<file path="src/rtl/coeff_load_sequencer_pkg.sv">
// ---------------------------------------------------------------------------
// coeff_load_sequencer_pkg
// Shared definitions for loading the right-channel filter tables. These are
// used by the load sequencer, the coefficient/rj memories and the filter
// controller.
//   DW          : width of the data words written into both tables
//   RJ_DEPTH    : number of entries in the rj table (power of 2)
//   COEFF_DEPTH : number of entries in the coefficient memory (power of 2)
//   RJ_AW       : rj table address width
//   COEFF_AW    : coefficient memory address width
//   CNT_W       : width of the shared sequencing counter, which covers the
//                 larger of the two tables
//   load_state_t: 3-bit encoding of the load sequencer states
// ---------------------------------------------------------------------------
package coeff_load_sequencer_pkg;

    localparam int DW          = 16;
    localparam int RJ_DEPTH    = 16;
    localparam int COEFF_DEPTH = 512;

    localparam int RJ_AW    = $clog2(RJ_DEPTH);
    localparam int COEFF_AW = $clog2(COEFF_DEPTH);
    localparam int CNT_W    = (COEFF_AW > RJ_AW) ? COEFF_AW : RJ_AW;

    typedef enum logic [2:0] {
        ST_IDLE       = 3'd0,
        ST_ZERO       = 3'd1,
        ST_LOAD_RJ    = 3'd2,
        ST_LOAD_COEFF = 3'd3,
        ST_DONE       = 3'd4
    } load_state_t;

endpackage

</file>
<file path="src/rtl/coeff_load_sequencer.sv">
// ---------------------------------------------------------------------------
// coeff_load_sequencer
// Sequences loading of the right-channel filter tables. After start_load the
// coefficient memory is zero-filled one address per cycle. The incoming word
// stream is then routed first into the rj table and then into the coefficient
// memory. Every output is registered, and each write enable is a
// single-cycle pulse.
//
// Ports
//   Sclk        in   system clock; all logic runs on the rising edge
//   clear       in   synchronous active-high reset
//   start_load  in   1-cycle pulse: begin a full load, or restart one
//   word_valid  in   1-cycle strobe: word_in holds a new word
//   word_in     in   incoming word (DW bits)
//   rj_we       out  rj table write enable
//   rj_addr     out  rj table write address
//   coeff_we    out  coefficient memory write enable
//   coeff_addr  out  coefficient memory write address
//   wdata       out  write data to both tables (0 when no write is issued)
//   busy        out  high while zero-filling or loading
//   load_done   out  high once both tables are fully loaded
//   load_err    out  sticky: a word arrived during zero-fill; only clear
//                    resets it
// ---------------------------------------------------------------------------
module coeff_load_sequencer
    import coeff_load_sequencer_pkg::*;
(
    input  logic                Sclk,
    input  logic                clear,
    input  logic                start_load,
    input  logic                word_valid,
    input  logic [DW-1:0]       word_in,
    output logic                rj_we,
    output logic [RJ_AW-1:0]    rj_addr,
    output logic                coeff_we,
    output logic [COEFF_AW-1:0] coeff_addr,
    output logic [DW-1:0]       wdata,
    output logic                busy,
    output logic                load_done,
    output logic                load_err
);

    localparam logic [CNT_W-1:0] LAST_RJ    = CNT_W'(RJ_DEPTH - 1);
    localparam logic [CNT_W-1:0] LAST_COEFF = CNT_W'(COEFF_DEPTH - 1);

    load_state_t      r_state;
    logic [CNT_W-1:0] r_cnt;

    // A single counter is shared by all three phases. It is only reset
    // through a phase change, so no phase can address past its table.
    always_ff @(posedge Sclk) begin
        if (clear) begin
            r_state    <= ST_IDLE;
            r_cnt      <= '0;
            rj_we      <= 1'b0;
            rj_addr    <= '0;
            coeff_we   <= 1'b0;
            coeff_addr <= '0;
            wdata      <= '0;
            busy       <= 1'b0;
            load_done  <= 1'b0;
            load_err   <= 1'b0;
        end else begin
            // Enables are pulses and wdata idles at zero. Addresses keep
            // their last value.
            rj_we    <= 1'b0;
            coeff_we <= 1'b0;
            wdata    <= '0;

            if (start_load) begin
                // start_load has priority over everything, including a word
                // arriving in the same cycle. That word is dropped and does
                // not count as an error. A write already registered in the
                // previous cycle has been presented to the memory by now, so
                // aborting here never cuts one short.
                r_state   <= ST_ZERO;
                r_cnt     <= '0;
                busy      <= 1'b1;
                load_done <= 1'b0;
            end else begin
                case (r_state)
                    ST_ZERO: begin
                        coeff_we   <= 1'b1;
                        coeff_addr <= r_cnt[COEFF_AW-1:0];
                        if (word_valid) begin
                            load_err <= 1'b1;
                        end
                        if (r_cnt == LAST_COEFF) begin
                            r_state <= ST_LOAD_RJ;
                            r_cnt   <= '0;
                        end else begin
                            r_cnt <= r_cnt + 1'b1;
                        end
                    end

                    ST_LOAD_RJ: begin
                        if (word_valid) begin
                            rj_we   <= 1'b1;
                            rj_addr <= r_cnt[RJ_AW-1:0];
                            wdata   <= word_in;
                            if (r_cnt == LAST_RJ) begin
                                r_state <= ST_LOAD_COEFF;
                                r_cnt   <= '0;
                            end else begin
                                r_cnt <= r_cnt + 1'b1;
                            end
                        end
                    end

                    ST_LOAD_COEFF: begin
                        if (word_valid) begin
                            coeff_we   <= 1'b1;
                            coeff_addr <= r_cnt[COEFF_AW-1:0];
                            wdata      <= word_in;
                            if (r_cnt == LAST_COEFF) begin
                                // load_done rises in the same cycle as the
                                // last coefficient write pulse.
                                r_state   <= ST_DONE;
                                busy      <= 1'b0;
                                load_done <= 1'b1;
                            end else begin
                                r_cnt <= r_cnt + 1'b1;
                            end
                        end
                    end

                    ST_IDLE, ST_DONE: begin
                        // Stray words are ignored. DONE holds until the next
                        // start_load or clear.
                    end

                    default: begin
                        r_state <= ST_IDLE;
                        busy    <= 1'b0;
                    end
                endcase
            end
        end
    end

endmodule

</file>
<file path="config.mk">
export PLATFORM = ihp-sg13g2
export DESIGN_NAME = coeff_load_sequencer
export DESIGN_NICKNAME = d
export VERILOG_FILES = /design/src/rtl/coeff_load_sequencer_pkg.sv /design/src/rtl/coeff_load_sequencer.sv
export SDC_FILE = /design/constraint.sdc
export NUM_CORES = 1
export LEC_CHECK = 0
export BUFFER_PORTS_ARGS = -buffer_cell sg13g2_buf_2
export CAP_MARGIN = 20
export CORE_MARGIN = 20
export CORE_UTILIZATION = 57
export CTS_BUF_LIST = sg13g2_buf_16
export DETAILED_ROUTE_END_ITERATION = 10
export PLACE_DENSITY = 0.86
export SETUP_SLACK_MARGIN = 0.02
export SLEW_MARGIN = 20
export SYNTH_ARGS = -nofsm -noshare
export SYNTH_HDL_FRONTEND = slang
export SYNTH_SLANG_ARGS = --single-unit
</file>
<file path="constraint.sdc">
create_clock -name Sclk -period 3.2 [get_ports Sclk]
set_input_delay 0.32 -clock Sclk [delete_from_list [all_inputs] [get_ports Sclk]]
set_output_delay 0.32 -clock Sclk [all_outputs]
set_load 0.1 [all_outputs]
</file>
# Word level (Yosys, flattened, before mapping)
# Cells that the tools add are included.
# totals
reg_bits,46
latch_bits,0
mem_bits_rw,0
rom_bits,0
in_bits,20
output_inout_bits,34
word_cells,74
mem_count,0
# classes
add_sub_neg,1
mul,0
n_div,0
order_cmp,0
n_eq_ne,19
n_shift,0
n_mux,21
bitwise,5
n_reduce_logical,17
# op_table
op,count
9-bit two-way mux,6
9-bit one-hot mux with 3 select lines,1
9-bit one-hot mux with 2 select lines,1
3-bit two-way mux,5
3-bit != test (second input constant),5
3-bit AND reduction,5
2-bit != test (second input constant),7
3-bit one-hot mux with 4 select lines,1
6-bit AND reduction,2
9-bit by 1-bit adder with 9-bit output (second input constant),1
9-bit by 4-bit equality test with 1-bit output (second input constant),1
9-bit equality test (second input constant),1
4-bit OR reduction,2
3-bit by 2-bit equality test with 1-bit output (second input constant),2
2-bit OR reduction,3
1-bit two-way mux,5
1-bit NOT,5
1-bit one-hot mux with 2 select lines,2
4-bit AND reduction,1
3-bit by 1-bit equality test with 1-bit output (second input constant),1
3-bit equality test (second input constant),1
3-bit zero test,1
3-bit nonzero test,1
3-bit OR reduction,1
2 further kinds,2

# Depth between registers and ports, before layout
# Gate-level depths: netlist of run 1.
# logic_depth
ltp_word,5
depth_mapped,6
mapped_depth_nobuf,4

# Least setup slack after synthesis of run 1
# No wires, ideal clock.
# synth_path
kind,input-to-reg
startpoint,input word_valid
endpoint,register coeff_addr[5]
setup_ps,126
t_arrival_ps,968
setup_slack_ps,2106
stages,6
n_path_buf,2
path_cell_list,buf_2 nor2b_1 nor4_2 buf_2 nand2_1 a21oi_1
# synth_between
elab_chain_len,2
# synth_lines
element,line,source
from (decl),coeff_load_sequencer.sv:31,"input logic word_valid,"
2-bit != test (no line),n/a,
3-bit AND reduction (no line),n/a,
to (signal assigned),coeff_load_sequencer.sv:84,coeff_addr <= r_cnt[COEFF_AW-1:0];
to (signal assigned),coeff_load_sequencer.sv:113,coeff_addr <= r_cnt[COEFF_AW-1:0];
to (decl),coeff_load_sequencer.sv:36,"output logic [COEFF_AW-1:0] coeff_addr,"
# Every way passes these cells.
# A chain may end at the register's enable or synchronous reset.

# Final worst setup path of run 1
# layout_path
startpoint,register r_state[0]
endpoint,register r_cnt[2]
# layout_between
elab_chain_len,3
word_cells_on_any_way,9
classes_between,eq/ne: 6; mux: 1; reduce/logical: 2
# layout_lines
element,line,source
from (decl),coeff_load_sequencer.sv:46,load_state_t r_state;
from (signal assigned),coeff_load_sequencer.sv:53,r_state <= ST_IDLE;
from (signal assigned),coeff_load_sequencer.sv:76,r_state <= ST_ZERO;
from (signal assigned),coeff_load_sequencer.sv:89,r_state <= ST_LOAD_RJ;
3-bit by 2-bit equality test with 1-bit output / 3-bit by 1-bit equality test with 1-bit output (equally long branches),coeff_load_sequencer.sv:81,case (r_state)
2-bit != test (no line) / 3-bit nonzero test (equally long branches),n/a,
4-bit AND reduction (no line),n/a,
to (signal assigned),coeff_load_sequencer.sv:92,r_cnt <= r_cnt + 1'b1;
to (signal assigned),coeff_load_sequencer.sv:105,r_cnt <= r_cnt + 1'b1;
to (signal assigned),coeff_load_sequencer.sv:122,r_cnt <= r_cnt + 1'b1;
to (decl),coeff_load_sequencer.sv:47,logic [CNT_W-1:0] r_cnt;
# Several ways; a longest one is shown, not always the timed one.

==> flow_summary.ini, run 1 <==
[worst_setup_path]
r2r_start = r_state[0]
criticalPathCategory = flip-flop to flip-flop
start_kind = flip-flop
regToRegSetupSlack_ns = 1.82
rr_worst_depth = 5
endpoint = r_cnt[2]
cp_data_required_time_ns = 3.24
critical_path.startpoint = r_state[0]
worstPathArrival_ns = 1.42
crit_fanout = 6
r2r_end = r_cnt[2]
endpoint_kind = flip-flop

[sta]
tns_ns = 0
timing.clock.skew_ns = 0.00158
hold_violations = 0
rsz0062_at_grt = false
max-slew-margin-rel_pct = 87.3
setup_slack_ns = 1.82
fmax_ghz = 0.723
setup_viol = 0
worstMarginPinSlew_ns = 0.318
drv_fanout = 0
period_share_pct = 43.2
fin_crit_ns = 1.38
drv_slew = 0

[floorplan]
tap_cells = 0
start_util_pct = 61.7
fp.dieH_um = 121
die_w_um = 121
die_area_um2 = 14800
ios = 54
coreArea_um2 = 6130
fp-row-count = 20

[global_route]
grt_usage_pct = 7.44
grt_pass1_vias = 1742
grt_first_pass_wirelength_mm = 11.8
grt_max_degree = 9
grt_antenna_before_repair = 0
grt_overflow = 0

[yosys]
synth_cells = 201
synthTopCellsByArea = dfrbpq_1 60%, a21oi_1 6.2%, and2_1 4.6%
ys.warnings.count = 1
synth_top_area_cell = dfrbpq_1
ys_ff_latch = 46
yosys.cell_types.count = 28
synth_area_um2 = 3780
synth_top_area_share_pct = 59.5
synth_most_common_cell = dfrbpq_1
postSynthAreaPerCell_um2 = 18.8
yosys_most_used_dff = dfrbpq_1
yosys-top-cells-count = 46 x dfrbpq_1, 26 x a21oi_1, 19 x and2_1, 16 x nand2_1, 13 x nand2b_1
yosysSeqAreaShare_pct = 59.5

[clocking]
cts_root_buffer = buf_16
clkLatencyLatePin_ns = 0.16
post_cts_resized = 0
cts-htree-levels = 3
cts_tree = built
clk_pin_slew_ns = 0.02
numCtsBuffers = 9
cts_hold_buf = 0
post-cts-setup-buffers = 0
cts.sinks = 46
cts_buffer_depth = 2

[worst_hold_path]
min_path_type = flip-flop to flip-flop

[placed_design]
place_inst = 303
dp_hpwl_mm = 5.57
io_buffers = 53
place_congestion = 0.493
dp_slack_ns = 1.80

[cells_and_area]
antenna_cells = 0
drive_gt1_share_pct = 22.0
layout.nets = 334
stdcell_count = 314
syn_to_final_growth_pct = 31.7

[power_and_ir_drop]
p_per_area_nw_per_um2 = 285
power.internal_mw = 1.21
p_seq_share_pct = 55.3
ir_worst_vdd_mv = 1.54
leakagePower_nw = 106
switching_power_mw = 0.211
power.share.switching_pct = 14.9
pwr-share-clk_pct = 41.1
pwr-share-comb_pct = 3.6

[run_status]
status = completed

[detailed_routing]
viasPerCell = 5.61
drt_wl_total_mm = 7.67
drtIter0Drc = 135
post_drt_wl_per_cell_um = 24.4
drc = 0
drtPass1Iterations = 4
dr_total_vias = 1763
drtAntennaViolNets = 0

[job]
cap_viol_max_count = 0
## kinds of logic after synthesis
family | after synthesis | share of synthesized area (%)
AO/OA/AOI/OAI | 33 | 8.01
buffers and inverters | 18 | 4.55
flip-flops | 46 | 59.5
multiplexers | 2 | 0.959
other | 1 | 0.192
AND/OR/NAND/NOR | 101 | 26.7
## per-stage QoR
step                power [mW]  util (%)  cell area, um2  hold slack (ns)
floorplan                0.826         -            4110            0.288
global placement         0.839      74.5            4570            0.276
detailed placement       0.840      74.5            4570            0.288
CTS                       1.43      81.3            4990            0.295
global route              1.45      81.3            4990            0.298
finish                    1.42      81.3            4990            0.293
## layer usage
| layer | routed length (um) | vias up | GRT usage (%) |
|---|---|---|---|
| Metal2 | 4430 | 800 | 21.2 |
| Metal4 | 283 | 0 | 0.328 |
| Metal5 | 0 | - | 0 |
| Metal1 | - | 910 | - |
| Metal3 | 2950 | 53 | 9.78 |
## worst min-delay path by stage
stage,startpoint,end,slack [ns],cells past startpoint
5_1_grt,word_in[8],wdata[8],0.30,2
4_1_cts,load_err,load_err,0.29,2
3_3_place_gp,load_err,load_err,0.28,2
3_5_place_dp,load_err,load_err,0.29,2
6_report,load_err,load_err,0.29,2
2_1_floorplan,r_cnt[7],r_cnt[7],0.29,2
## cell type report
class | instances | area (um2)
multi-input combinational | 136 | 1350
fill | 233 | 1150
tie | 46 | 334
timing repair buffer | 67 | 582
clock buffer | 9 | 408
clock inverter | 2 | 10.9
inverter | 8 | 45.4
sequential | 46 | 2250
## flip-flops by register name (all words and copies together), names as in the netlist
| register | cells |
|---|---|
| busy | 1 |
| coeff_addr | 9 |
| coeff_we | 1 |
| load_done | 1 |
| load_err | 1 |
| r_cnt | 9 |
| r_state | 3 |
| rj_addr | 4 |
| rj_we | 1 |
| wdata | 16 |
## layout by cell type, fill, tap and decap left out
cell | synthesis | layout
a21o_1 | 1 | 1
inv_2 | 1 | 1
nand2_1 | 16 | 16
buf_2 | 3 | 53
mux2_1 | 2 | 2
buf_1 | 4 | 14
nand4_1 | 6 | 6
nor4_2 | 3 | 3
and4_1 | 5 | 5
or4_1 | 3 | 3
and3_1 | 3 | 3
dfrbpq_1 | 46 | 46
buf_16 | 0 | 9
tiehi | 1 | 46
inv_1 | 7 | 9
nor3_1 | 6 | 6
nor4_1 | 4 | 4
nand3b_1 | 4 | 4
or2_1 | 1 | 1
a21oi_1 | 26 | 26
nor2_1 | 9 | 9
and2_1 | 19 | 19
nor2b_1 | 3 | 3
o21ai_1 | 6 | 6
nand2b_1 | 13 | 13
nand3_1 | 3 | 3
nor3_2 | 2 | 2
nor2_2 | 1 | 1
## worst max-delay path, cell delays in order (launching register included)
cell and delay (ns):
dfrbpq_1 0.23, buf_1 0.17, nand3b_1 0.27, nor4_2 0.29, nor3_1 0.15, mux2_1 0.17
## power groups by stage
| stage | Combinational [mW] | Clock, mW | Sequential [mW] |
|---|---|---|---|
| global route | 0.0551 | 0.611 | 0.786 |
| detailed placement | 0.0482 | 0 | 0.792 |
| global placement | 0.0472 | 0 | 0.792 |
| finish | 0.0506 | 0.585 | 0.786 |
| floorplan | 0.0265 | 0 | 0.800 |
| CTS | 0.0491 | 0.591 | 0.786 |
Power figures use the tool's default switching activity.
==> inputs of run 2 (changes only) <==
Settings changed: CORE_UTILIZATION 57 to 53, PLACE_DENSITY 0.86 to 0.81.
Clock period 3.2 ns to 1.4 ns, I/O delays scaled along.
==> flow_summary.ini, run 2 (synthesis results as in run 1) <==
[run_status]
status = completed

[detailed_routing]
drc = 0
drtAntennaViolNets = 0
drt_wl_total_mm = 7.09
dr_total_vias = 1674
drtPass1Iterations = 4
post_drt_wl_per_cell_um = 22.2
drtIter0Drc = 125
viasPerCell = 5.25

[worst_setup_path]
criticalPathCategory = flip-flop to flip-flop
r2r_start = r_cnt[0]
cp_num_buf_inv = 1
cp_common_cell = and4_1
critical_path.startpoint = r_cnt[0]
crit_fanout = 8
critical_path.slowest_cell = and4_1
cp_data_required_time_ns = 1.42
crit_chain = buf_1, and4_1, and4_1, nand3b_1, a21oi_1
cp_top_family = simple AND/OR/NAND/NOR gates
cp_slowest_stage_delay_ns = 0.26
endpoint_kind = flip-flop
worstPathArrival_ns = 1.23
start_kind = flip-flop
regToRegSetupSlack_ns = 0.19

[placed_design]
place_congestion = 0.519
io_buffers = 53
dp_hpwl_mm = 5.34
placed_cell_area_um2 = 4600
place_inst = 308

[global_route]
grt_first_pass_wirelength_mm = 11.3
grt_overflow = 0
grt_antenna_before_repair = 0
grt_usage_pct = 6.63
grt_max_degree = 9
grt_pass1_vias = 1712

[cells_and_area]
regMostFlops = wdata
nFillCells = 301
layout.nets = 339
antenna_cells = 0
final_common_cell = buf_2
final_cell_area_um2 = 5020
syn_to_final_growth_pct = 32.7
final_cell_mix = 53 x buf_2, 46 x dfrbpq_1, 46 x tiehi
stdcell_count = 319
largest_reg_flops = 16
drive_gt1_share_pct = 21.6
reg.largest.list = wdata: 16 flops, coeff_addr: 9 flops, r_cnt: 9 flops

[floorplan]
die_area_um2 = 15500
ios = 54
start_util_pct = 56.8
fp.dieH_um = 125
tap_cells = 0
fp-row-count = 21
die_w_um = 125
coreArea_um2 = 6670

[sta]
fmax_ghz = 0.824
hold_violations = 0
tns_ns = 0
worstMarginPinSlew_ns = 0.364
fin_crit_ns = 1.21
timing.clock.skew_ns = 0.00363
period_share_pct = 86.7
max-slew-margin-rel_pct = 85.5
rsz0062_at_grt = false
drv_fanout = 0
hold_ws_ns = 0.129
setup_viol = 0
drv_slew = 0

[clocking]
cts_buffer_depth = 2
numCtsBuffers = 9
post-cts-setup-buffers = 0
cts.sinks = 46
clk_pin_slew_ns = 0.02
cts_root_buffer = buf_16
cts_tree = built
clkLatencyLatePin_ns = 0.16
cts_hold_buf = 0
post_cts_resized = 0
cts-htree-levels = 3

[worst_hold_path]
min_path_type = primary input to flip-flop
hp-start = word_in[3]

[job]
cap_viol_max_count = 0

[power_and_ir_drop]
ir_worst_vdd_mv = 4.17
leakagePower_nw = 133
p_per_area_nw_per_um2 = 643
==> run 2: final cells by class <==
class | count | area, um2 | area share [%]
flip-flops and latches | 46 | 2250 | 44.9
multi-input cells | 136 | 1350 | 26.9
repair buffers | 72 | 619 | 12.3
clock buffers | 9 | 408 | 8.13
tie cells | 46 | 334 | 6.65
inverters | 8 | 45.4 | 0.903
clock inverters | 2 | 10.9 | 0.217
==> run 2: final timing paths <==
check / cells past startpoint / end
max reg2reg: 5 / r_cnt[6]
max: 5 / r_cnt[6]
min reg2reg: 2 / load_done
min: 2 / wdata[3]
==> run 2: routing by layer <==
metal	routed length, um	GRT usage [%]	up-vias
Metal5	0	0	-
Metal4	171	0	0
Metal3	2920	9.56	33
Metal2	4000	18.0	723
Metal1	-	-	918
==> run 2: through the flow <==
stage          setup WS [ns]  power [mW]  util, %
5_1_grt               0.0677        3.32     75.3
3_5_place_dp           0.234        1.92     69.0
6_report               0.186        3.23     75.3
3_3_place_gp           0.257        1.92     69.0
4_1_cts                0.175        3.25     75.3
2_1_floorplan          0.375        1.89        -
==> run 2: worst register-to-register path, stage delays in order, from the launching register on <==
cell and delay [ns]:
dfrbpq_1 0.18, buf_1 0.16, and4_1 0.26, and4_1 0.22
nand3b_1 0.11, a21oi_1 0.14
==> run 2: report_power, final <==
group | internal [mW] | switching (mW)
Clock | 0.937 | 0.384
Combinational | 0.0380 | 0.0740
Sequential | 1.79 | 0.00501
